===== config.mk =====
export PLATFORM = ihp-sg13g2
export DESIGN_NAME = id_ex_stage
export DESIGN_NICKNAME = d
export VERILOG_FILES = /design/src/rtl/id_ex_stage.sv
export SDC_FILE = /design/constraint.sdc
export NUM_CORES = 1
export LEC_CHECK = 0
export BUFFER_PORTS_ARGS = -buffer_cell sg13g2_buf_2
export CAP_MARGIN = 20
export CORE_MARGIN = 24
export CORE_UTILIZATION = 25
export CTS_BUF_LIST = sg13g2_buf_8
export DETAILED_ROUTE_END_ITERATION = 7
export GPL_TIMING_DRIVEN = 0
export MAX_ROUTING_LAYER = Metal4
export SLEW_MARGIN = 10
export SYNTH_ARGS = -nofsm -noshare
export SYNTH_HDL_FRONTEND = slang
export SYNTH_SLANG_ARGS = --single-unit

===== constraint.sdc =====
create_clock -name clk -period 2.86 [get_ports clk]
set_input_delay 0.286 -clock clk [delete_from_list [all_inputs] [get_ports clk]]
set_output_delay 0.286 -clock clk [all_outputs]
set_load 0.01 [all_outputs]

===== src/rtl/id_ex_stage.sv =====
// ID/EX pipeline register with operand forwarding and load-use hazard detection.
// This stage latches the decoded instruction. It selects ALU operands from the
// EX/MEM and MEM/WB results, and it inserts a bubble when a load result is not yet available.
module id_ex_stage (
    input  logic        clk,
    input  logic        rst,
    input  logic        stall,
    input  logic        flush,
    input  logic        id_valid,
    input  logic [31:0] id_rs_data,
    input  logic [31:0] id_rt_data,
    input  logic [15:0] id_imm16,
    input  logic [14:0] id_addr,
    input  logic [12:0] id_ctrl,
    input  logic        exmem_reg_write,
    input  logic [4:0]  exmem_rd,
    input  logic [31:0] exmem_result,
    input  logic        memwb_reg_write,
    input  logic [4:0]  memwb_rd,
    input  logic [31:0] memwb_result,
    output logic        load_use_stall,
    output logic [31:0] alu_a,
    output logic [31:0] alu_b,
    output logic [3:0]  alu_op,
    output logic        alu_is_sign,
    output logic        alu_sign_rst,
    output logic        ex_valid,
    output logic [31:0] ex_store_data,
    output logic [4:0]  ex_dst_addr,
    output logic [2:0]  ex_ctrl
);

    // id_ctrl field positions
    localparam int C_IS_SIGN   = 4;
    localparam int C_ALUSRC    = 5;
    localparam int C_IMM_ZEXT  = 6;
    localparam int C_SHIFT_SA  = 7;
    localparam int C_REG_DST   = 8;
    localparam int C_REG_WRITE = 9;
    localparam int C_MEM_READ  = 10;
    localparam int C_MEM_WRITE = 11;
    localparam int C_SIGN_RST  = 12;

    // Stage registers. Only the control fields that EX uses are kept.
    // imm_zext and reg_dst are resolved at capture time.
    logic        valid_q,     valid_d;
    logic [3:0]  alu_op_q,    alu_op_d;
    logic        is_sign_q,   is_sign_d;
    logic        alusrc_q,    alusrc_d;
    logic        shift_q,     shift_d;
    logic        reg_write_q, reg_write_d;
    logic        mem_read_q,  mem_read_d;
    logic        mem_write_q, mem_write_d;
    logic        sign_rst_q,  sign_rst_d;
    logic [31:0] rs_data_q,   rs_data_d;
    logic [31:0] rt_data_q,   rt_data_d;
    logic [31:0] imm32_q,     imm32_d;
    logic [4:0]  rs_addr_q,   rs_addr_d;
    logic [4:0]  rt_addr_q,   rt_addr_d;
    logic [4:0]  dst_q,       dst_d;

    logic        do_bubble;
    logic        do_capture;
    logic [31:0] fwd_rs;
    logic [31:0] fwd_rt;

    // Load in EX whose destination feeds the instruction now in ID
    always_comb begin
        load_use_stall = valid_q & mem_read_q & (dst_q != 5'd0) & id_valid &
                         ((dst_q == id_addr[14:10]) | (dst_q == id_addr[9:5]));
    end

    // Update priority: flush, then stall (hold), then load-use bubble, then capture
    always_comb begin
        do_bubble  = flush | (~stall & (load_use_stall | ~id_valid));
        do_capture = ~flush & ~stall & ~load_use_stall & id_valid;
    end

    // Next-state selection: hold by default, otherwise bubble or capture
    always_comb begin
        valid_d     = valid_q;
        alu_op_d    = alu_op_q;
        is_sign_d   = is_sign_q;
        alusrc_d    = alusrc_q;
        shift_d     = shift_q;
        reg_write_d = reg_write_q;
        mem_read_d  = mem_read_q;
        mem_write_d = mem_write_q;
        sign_rst_d  = sign_rst_q;
        rs_data_d   = rs_data_q;
        rt_data_d   = rt_data_q;
        imm32_d     = imm32_q;
        rs_addr_d   = rs_addr_q;
        rt_addr_d   = rt_addr_q;
        dst_d       = dst_q;
        if (do_bubble) begin
            valid_d     = 1'b0;
            alu_op_d    = 4'd0;
            is_sign_d   = 1'b0;
            alusrc_d    = 1'b0;
            shift_d     = 1'b0;
            reg_write_d = 1'b0;
            mem_read_d  = 1'b0;
            mem_write_d = 1'b0;
            sign_rst_d  = 1'b1;
            rs_data_d   = 32'd0;
            rt_data_d   = 32'd0;
            imm32_d     = 32'd0;
            rs_addr_d   = 5'd0;
            rt_addr_d   = 5'd0;
            dst_d       = 5'd0;
        end else if (do_capture) begin
            valid_d     = 1'b1;
            alu_op_d    = id_ctrl[3:0];
            is_sign_d   = id_ctrl[C_IS_SIGN];
            alusrc_d    = id_ctrl[C_ALUSRC];
            shift_d     = id_ctrl[C_SHIFT_SA];
            reg_write_d = id_ctrl[C_REG_WRITE];
            mem_read_d  = id_ctrl[C_MEM_READ];
            mem_write_d = id_ctrl[C_MEM_WRITE];
            sign_rst_d  = id_ctrl[C_SIGN_RST];
            rs_data_d   = id_rs_data;
            rt_data_d   = id_rt_data;
            imm32_d     = id_ctrl[C_IMM_ZEXT] ? {16'd0, id_imm16}
                                              : {{16{id_imm16[15]}}, id_imm16};
            rs_addr_d   = id_addr[14:10];
            rt_addr_d   = id_addr[9:5];
            dst_d       = id_ctrl[C_REG_DST] ? id_addr[4:0] : id_addr[9:5];
        end
    end

    // Stage register with asynchronous reset to a bubble
    always_ff @(posedge clk or posedge rst) begin
        if (rst) begin
            valid_q     <= 1'b0;
            alu_op_q    <= 4'd0;
            is_sign_q   <= 1'b0;
            alusrc_q    <= 1'b0;
            shift_q     <= 1'b0;
            reg_write_q <= 1'b0;
            mem_read_q  <= 1'b0;
            mem_write_q <= 1'b0;
            sign_rst_q  <= 1'b1;
            rs_data_q   <= 32'd0;
            rt_data_q   <= 32'd0;
            imm32_q     <= 32'd0;
            rs_addr_q   <= 5'd0;
            rt_addr_q   <= 5'd0;
            dst_q       <= 5'd0;
        end else begin
            valid_q     <= valid_d;
            alu_op_q    <= alu_op_d;
            is_sign_q   <= is_sign_d;
            alusrc_q    <= alusrc_d;
            shift_q     <= shift_d;
            reg_write_q <= reg_write_d;
            mem_read_q  <= mem_read_d;
            mem_write_q <= mem_write_d;
            sign_rst_q  <= sign_rst_d;
            rs_data_q   <= rs_data_d;
            rt_data_q   <= rt_data_d;
            imm32_q     <= imm32_d;
            rs_addr_q   <= rs_addr_d;
            rt_addr_q   <= rt_addr_d;
            dst_q       <= dst_d;
        end
    end

    // Forwarding: the younger EX/MEM result wins over MEM/WB; $0 never forwards
    always_comb begin
        if (exmem_reg_write && exmem_rd != 5'd0 && exmem_rd == rs_addr_q)
            fwd_rs = exmem_result;
        else if (memwb_reg_write && memwb_rd != 5'd0 && memwb_rd == rs_addr_q)
            fwd_rs = memwb_result;
        else
            fwd_rs = rs_data_q;
        if (exmem_reg_write && exmem_rd != 5'd0 && exmem_rd == rt_addr_q)
            fwd_rt = exmem_result;
        else if (memwb_reg_write && memwb_rd != 5'd0 && memwb_rd == rt_addr_q)
            fwd_rt = memwb_result;
        else
            fwd_rt = rt_data_q;
    end

    // EX-facing outputs; shamt sits in imm bits [10:6]
    always_comb begin
        alu_a         = shift_q ? {27'd0, imm32_q[10:6]} : fwd_rs;
        alu_b         = alusrc_q ? imm32_q : fwd_rt;
        alu_op        = alu_op_q;
        alu_is_sign   = is_sign_q;
        alu_sign_rst  = sign_rst_q | ~valid_q;
        ex_valid      = valid_q;
        ex_store_data = fwd_rt;
        ex_dst_addr   = dst_q;
        ex_ctrl       = {mem_write_q, mem_read_q, reg_write_q};
    end

endmodule


Word level (Yosys, flattened, before mapping)
Cells that the tools add are included.

Word-level logic and storage cells: 86. Bits in registers: 123. Input port bits: 189. Output and inout port bits: 112.

Reductions and logical operators: 10. Bitwise logic cells: 17. Eq/ne operators: 6. Multiplexer cells: 38.

Operator list (count): $mux 32 (13); $mux 5 (7); $eq 5x5->1 (6); $mux 1 (16); $reduce_bool 5->1 (3); $and 1x1->1 (8); $mux 4 (2); $logic_and 1x1->1 (6); $not 1->1 (5); $or 1x1->1 (4); $reduce_bool 2->1 (1).

Logic depth before layout (Yosys ltp)
Gate-level depths: netlist (run 1).

Word-level depth: 9. Mapped depth: 8. Gate-level depth less buffers: 5.

Least setup slack after synthesis (run 1)
No wires, ideal clock.

Kind: in2out. From: input memwb_rd[4]. To: output ex_store_data[17]. Stages: 7. Path buffers: 2. Required time: 2.574 ns. Slack: 1.317 ns. Arrival time: 1.257 ns. Path through: xor2_1 nor4_2 and2_1 buf_8 buf_8 mux2_1 mux2_1.

Longest elaborated chain between the ends: 5. Elaborated cells on any way between the ends: 6. Those cells by class: eq/ne (1); mux (2); reduce/logical (3).

Ends and longest elaborated chain: start, declared (line 19) `input logic [4:0] memwb_rd,`; $reduce_bool 5->1 (line 179) `else if (memwb_reg_write && memwb_rd != 5'd0 && memwb_rd == rt_addr_q)`; $logic_and 1x1->1 (line 179); $logic_and 1x1->1 * (line 179); $mux 32 * (line 179); $mux 32 * (line 177) `if (exmem_reg_write && exmem_rd != 5'd0 && exmem_rd == rt_addr_q)`; end, declared (line 28) `output logic [31:0] ex_store_data,`.

Mark *: on every way between the ends. The rest lies on a longest branch, timed or not.

Final worst setup path (run 1)
From: input exmem_rd[1]. To: output ex_store_data[7].

Longest elaborated chain between the ends: 4. Elaborated cells on any way between the ends: 5. Those cells by class: eq/ne (1); mux (1); reduce/logical (3).

Ends and longest elaborated chain: start, declared (line 16) `input logic [4:0] exmem_rd,`; $reduce_bool 5->1 (line 177); $logic_and 1x1->1 (line 177); $logic_and 1x1->1 * (line 177); $mux 32 * (line 177).

Marked as above.

==> impl_metrics.toml, run 1 <==
[floorplan]
die_h_um = 274
die_w_um = 274
die-area_um2 = 75200
io_pins = 301
core_area_um2 = 50400
start_util = 0.254
tapCellCount = 0
row_count = 59

[layout]
final_nets = 1548
antenna_cells = 0
syn_to_final_growth_pct = 29.3
nFillCells = 3505
fin_area_um2 = 16500
drive_gt1_frac = 0.261

[route]
vias_per_cell = 6.24
firstDrtPassIters = 5
wirelength_um = 55000
vias = 8497
wire_per_inst_um = 40.4
ant_nets = 0
drt_iter0_drc = 590
drc = 0

[worst_setup_path]
path_max_fanout = 8
r2r-start = "ex_dst_addr[0]"
reg2reg_setup_slack_ps = 740
cp-endpoint = "ex_store_data[7]"
cp_data_arrival_time_ps = 2360
timing.rr.end = "rs_data_q[16]"
reg2reg_depth = 11
crit_type = "in2out"
crit_start = "exmem_rd[1]"
start_kind = "primary input"
end_kind = "primary output"
required_ps = 2570

[placement]
dp_hpwl_um = 47700
pre_cts_slack_ps = 271
placed_cell_area_um2 = 16100
io_buffers = 299
gp_congestion = 0.723

[clock_tree]
clk_latency_ps = 240
clock-sinks = 108
post-cts-setup-buffer-count = 0
cts_buffer_depth = 2
cts_resized = 0
cts_tree = "done"
cts_root_buf = "buf_8"
cts_max_level = 4
path_clk_slew_ps = 30
cts_hold_buf = 0
cts-buffers-inserted = 17

[timing]
slew-limit-headroom = 0.772
fin_crit_sh = 0.925
drv_fanout = 1
slew_violations = 0
layout_setup_ws_ps = 215
max_freq_mhz = 378
rsz0062_at_grt = "no"
period_minus_slack_ps = 2640
setup_viol = 0
timing.hold.ws_ps = 184
finalHoldViolCount = 0
clock_skew_ps = 11.5
tightest_slew_ps = 571

[run]
maxCapViolations = 0

[worst_hold_path]
hold_path_startpoint = "id_ctrl[12]"
holdPathStages = 2
hold_path_class = "in2reg"

[synthesis]
ys_warn_count = 1
yosysSeqAreaShare = 0.414
synth-seq-cells = 108
syn_area_per_cell_um2 = 13.4
netlist_instances = 956
syn_area_um2 = 12800
synth_nets = 1145
ys.flop_type = "dfrbpq_1"
ys_types = 27

[power_and_ir_drop]
power_density_nw_per_um2 = 212
ir_drop_mv = 6.39
total_power_mw = 3.50
p_leak_nw = 2170

[global_routing]
grt_usage = 0.129
grt_pass1_wl_um = 75500
grt_pass1_vias = 8535
antenna_found_initial = 0
grt.overflow.total = 0
grt_max_degree = 17

[run_status]
violations = "fanout limit"
status = "finished with violations"
==> state kept, by name (all words and copies together), names as in the netlist <==
register and cells:
rs_data_q 32, rt_data_q 32, imm32_q 17, ex_dst_addr 5
rs_addr_q 5, rt_addr_q 5, alu_op 4, alu_is_sign 1
alusrc_q 1, ex_valid 1, mem_read_q 1, mem_write_q 1
reg_write_q 1, shift_q 1, sign_rst_q 1
==> power by group <==
part / total (mW) / internal (mW) / switching, mW
Clock: 0.847 / 0.439 / 0.406
Sequential: 2.13 / 2.11 / 0.0254
Combinational: 0.523 / 0.214 / 0.309
==> cell usage after synthesis (all sizes together), types with 3 or more instances <==
master    n  area share
nor2     24       0.014
buf      79       0.054
xor2     23       0.026
a21o     16       0.016
dfrbpq  108        0.41
nor3     20       0.014
nand2   121       0.069
a21oi   139        0.10
xnor2     3      0.0034
o21ai   161        0.11
or2       4      0.0028
nor4      5      0.0060
inv     170       0.072
mux2     32       0.045
a221oi   25       0.028
nand2b   18       0.013
==> cell usage in the layout (no fill, tap or decap) <==
cell type	n
o21ai_1	161
nor2b_1	2
nand3_1	1
dfrbpq_1	108
buf_1	137
nor4_2	2
mux2_1	32
nand2b_1	18
buf_2	321
nor4_1	3
a221oi_1	25
and2_1	2
buf_4	1
a21oi_1	129
nand2_1	121
nand4_1	1
inv_1	174
a21oi_2	10
buf_8	21
or2_1	4
a21o_1	16
xnor2_1	3
xor2_1	23
nor2_1	24
a22oi_1	1
and4_1	1
nor3_1	20
==> metrics by stage <==
stage	utilization	TNS, ps	cells
2_1_floorplan	-	0	956
3_3_place_gp	0.308	-47320	1255
3_5_place_dp	0.320	0	1340
4_1_cts	0.328	0	1361
5_1_grt	0.328	0	1361
6_report	0.328	0	1361
==> layout make-up <==
type,count,area [um^2],area share
repair buffers,384,3330,0.201
inverters,170,925,0.0559
clock buffers,17,401,0.0242
multi-input cells,599,5890,0.356
clock inverters,4,21.8,0.00132
plain buffers,79,686,0.0415
flip-flops and latches,108,5290,0.320
==> critical path, cell delays in order <==
cell	delay (ps)
buf_2	80
nor4_1	210
a221oi_1	140
nand3_1	110
buf_4	120
buf_1	170
buf_2	170
buf_1	290
buf_1	230
buf_1	280
a21oi_1	150
buf_2	120
==> per-layer routing <==
| layer | up-vias | routed length [um] | part of all wire | GRT usage |
|---|---|---|---|---|
| Metal5 | - | 0 | 0 | - |
| Metal4 | 0 | 3470 | 0.063 | 0.00587 |
| Metal3 | 388 | 24600 | 0.45 | 0.152 |
| Metal2 | 4087 | 26900 | 0.49 | 0.224 |
| Metal1 | 4022 | - | - | - |
==> kinds of logic (layout without fill, tap and decap cells) <==
| logic type | count (synthesis) | after routing | share of synthesized area |
|---|---|---|---|
| flops | 108 | 108 | 0.414 |
| compound gates | 342 | 342 | 0.262 |
| buf+inv | 249 | 654 | 0.126 |
| mux | 32 | 32 | 0.0454 |
| xor+xnor | 26 | 26 | 0.0295 |
| simple gates | 199 | 199 | 0.124 |
==> worst min path at each step <==
| stage | to | slack [ps] |
|---|---|---|
| 2_1_floorplan | mem_write_q | 260 |
| 3_3_place_gp | alu_op[2] | 270 |
| 3_5_place_dp | alu_op[2] | 280 |
| 4_1_cts | sign_rst_q | 160 |
| 5_1_grt | sign_rst_q | 130 |
| 6_report | sign_rst_q | 180 |
Note: power is estimated with default switching activity, not from simulation.
==> inputs of run 2 (changes only) <==
--- a/config.mk
+++ b/config.mk
@@ -5,11 +5,12 @@
 export SDC_FILE = /design/constraint.sdc
 export NUM_CORES = 1
 export LEC_CHECK = 0
+export ABC_AREA = 1
 export BUFFER_PORTS_ARGS = -buffer_cell sg13g2_buf_2
 export CAP_MARGIN = 20
 export CORE_MARGIN = 24
 export CORE_UTILIZATION = 25
-export CTS_BUF_LIST = sg13g2_buf_8
+export CTS_BUF_LIST = sg13g2_buf_4 sg13g2_buf_8
 export DETAILED_ROUTE_END_ITERATION = 7
 export GPL_TIMING_DRIVEN = 0
 export MAX_ROUTING_LAYER = Metal4
==> run 2 against run 1 <==
Compared with the run above:
- the flow still finishes with violations (fanout limit)
- via count is 4.4% lower
- die area is 1.6% lower
- non-clock buffer count is 8 lower
- count of clock-buffer cells in the layout stayed put
- global-route usage is 0.28 points lower
- combinational power is 6.5% lower
- first-iteration DRC count is 12% lower
- core utilization is 0.42 points higher
- sequential power hardly changed
- register-to-register slack better by 370 ps
- clock power hardly changed
- cell count is 1.3% higher
- critical path type is now reg2out
- critical endpoint is now alu_a[29]
==> impl_metrics.toml, run 2 <==
[synthesis]
synth_xor_area_frac = 0.0336
yosys.area.top_type = "dfrbpq_1"
synth-seq-cells = 108
ys_types = 21
yosysSeqAreaShare = 0.422
syn_area_um2 = 12500
yosysTopAreaCellShare = 0.422
yosys.area_share.simple = 0.292
ys.flop_type = "dfrbpq_1"
netlist_top_cells_area = "dfrbpq_1, nand2_1, o21ai_1, nand3_1, inv_1"
syn_area_per_cell_um2 = 12.9
synth_compound_gate_area_share = 0.145
synth.area.mux_share = 0
ys_warn_count = 1
synth_nets = 1163
synth_comb_area_leader = "simple AND/OR/NAND/NOR gates"
yosysMostFrequentCell = "nand2_1"
netlist_instances = 974
synth_common_cells = "nand2_1, o21ai_1, nand3_1"

[route]
wirelength_um = 52400
firstDrtPassIters = 4
vias_per_cell = 5.89
drc = 0
ant_nets = 0
vias = 8126
wl_metal2_um = 26000
drt_iter0_drc = 519
wl_metal3_um = 24200
dr_wl_metal4_um = 2240
wire_per_inst_um = 38.0

[timing]
clock_skew_ps = 5.84
slew_violations = 0
drv_fanout = 1
rsz0062_at_grt = "no"
tightest_slew_ps = 325
fin_crit_sh = 0.890
setup_viol = 0
max_freq_mhz = 393
finalHoldViolCount = 0
period_minus_slack_ps = 2550
slew-limit-headroom = 0.870

[global_routing]
grt.overflow.total = 0
top_usage_layer = "Metal2"
antenna_found_initial = 0
grt_max_degree = 17
grt_pass1_wl_um = 71600
grt_use_metal4 = 0.00403
grt_usage = 0.126
use_metal2 = 0.220
grt_pass1_vias = 8434
use_metal3 = 0.149

[clock_tree]
cts_root_buf = "buf_8"
cts_hold_buf = 0
cts_resized = 0
cts_max_level = 4
cts_tree = "done"
cts-buffers-inserted = 17
path_clk_slew_ps = 30
clock-sinks = 108
cts_buffer_depth = 2
post-cts-setup-buffer-count = 0
clk_latency_ps = 240

[worst_setup_path]
crit_type = "reg2out"
start_kind = "flop"
crit_slowest_cell = "nor3_2"
end_kind = "primary output"
slowest_delay_ps = 270
cp_data_arrival_time_ps = 2260
r2r-start = "ex_dst_addr[2]"
required_ps = 2570
crit_chain = "xnor2_1 > nand2_1 > nor3_2 > nand2_2 > buf_4 > buf_16 > buf_1 > buf_16 > buf_1 > o21ai_1 > a21oi_1 > buf_2"
path_max_fanout = 8
crit_family = "buffers and inverters"
crit_start = "rs_addr_q[2]"
path_buf_inv = 6

[floorplan]
io_pins = 301
die-area_um2 = 74000
row_count = 58
start_util = 0.256
die_h_um = 272
tapCellCount = 0
die_w_um = 272
core_area_um2 = 49000

[run]
maxCapViolations = 0

[worst_hold_path]
hold_path_startpoint = "id_ctrl[12]"
hold_path_class = "in2reg"

[power_and_ir_drop]
ir_drop_mv = 3.44
p_leak_nw = 2100
pwr-share-comb = 0.141
p_seq_frac = 0.614
p_int_mw = 2.76
p_sw_frac = 0.205
power_density_nw_per_um2 = 213
netSwitchingPower_mw = 0.711
clkPwrFrac = 0.245

[layout]
antenna_cells = 0
nFillCells = 3419
syn_to_final_growth_pct = 29.9
final_common_cell = "buf_2"
reg.largest.list = "rs_data_q (32), rt_data_q (32), imm32_q (17)"
final_nets = 1566
layout.cells.non_filler = 1379
final_cell_mix = "buf_2, nand2_1, o21ai_1"
drive_gt1_frac = 0.259
fin_area_um2 = 16300

[placement]
dp_hpwl_um = 45200
gp_congestion = 0.721
io_buffers = 299
placed_cell_area_um2 = 15900
dpl.cell_count = 1358

[run_status]
violations = "fanout limit"
status = "finished with violations"
==> run 2: worst reg2reg max path, stage by stage (launching register included) <==
cell and delay [ps]:
dfrbpq_1 260, xnor2_1 130, nand2_1 60, nor2_1 70, nand2_1 50, nand2_1 40
nand2_1 110, nand2_1 60, buf_2 110, buf_1 230, buf_2 160, buf_1 240
o21ai_1 110
==> run 2: worst paths after layout <==
path / to / slack [ps] / depth (start not counted)
setup / recovery: alu_a[29] / 310 / 12
min in group asynchronous: rt_data_q[20] / 510 / 3
setup reg to reg: alu_op[2] / 1110 / 12
hold reg to reg: imm32_q[1] / 290 / 2
max in group asynchronous: rs_data_q[1] / 1610 / 6
hold / removal: sign_rst_q / 180 / 2
==> run 2: per-layer routing <==
layer | vias up | share of wire
Metal4 | 0 | 0.043
Metal2 | 3845 | 0.50
Metal3 | 270 | 0.46
Metal5 | - | 0
Metal1 | 4011 | -
==> run 2: cells by family (layout without fill, tap and decap cells) <==
group / count (synthesis) / count (layout)
buffers and inverters: 186 / 591
AND/OR/NAND/NOR: 450 / 450
flip-flops: 108 / 108
AO/OA/AOI/OAI: 201 / 201
XOR/XNOR: 29 / 29
==> run 2: power groups by stage <==
stage	Combinational (mW)	Clock, mW	Sequential [mW]
finish	0.489	0.850	2.13
floorplan	0.212	0	2.16
CTS	0.491	0.864	2.13
detailed placement	0.489	0	2.15
global route	0.538	0.920	2.13
global placement	0.455	0	2.17
==> run 2: cell type report <==
| class | instances | area (um^2) | area share |
|---|---|---|---|
| plain buffers | 71 | 720 | 0.0442 |
| flip-flops and latches | 108 | 5290 | 0.325 |
| clock buffers | 17 | 401 | 0.0246 |
| multi-input cells | 680 | 5910 | 0.362 |
| clock inverters | 4 | 21.8 | 0.00134 |
| repair buffers | 384 | 3330 | 0.204 |
| inverters | 115 | 628 | 0.0385 |
==> run 2: stage by stage <==
| stage | setup slack (ps) | setup TNS, ps | util | hold slack, ps | total power, mW |
|---|---|---|---|---|---|
| finish | 313 | 0 | 0.332 | 183 | 3.47 |
| global route | 112 | 0 | 0.332 | 151 | 3.59 |
| CTS | 249 | 0 | 0.332 | 152 | 3.49 |
| detailed placement | 407 | 0 | 0.324 | 282 | 2.64 |
| global placement | -459 | -43780 | 0.311 | 277 | 2.62 |
| floorplan | 511 | 0 | - | 266 | 2.37 |
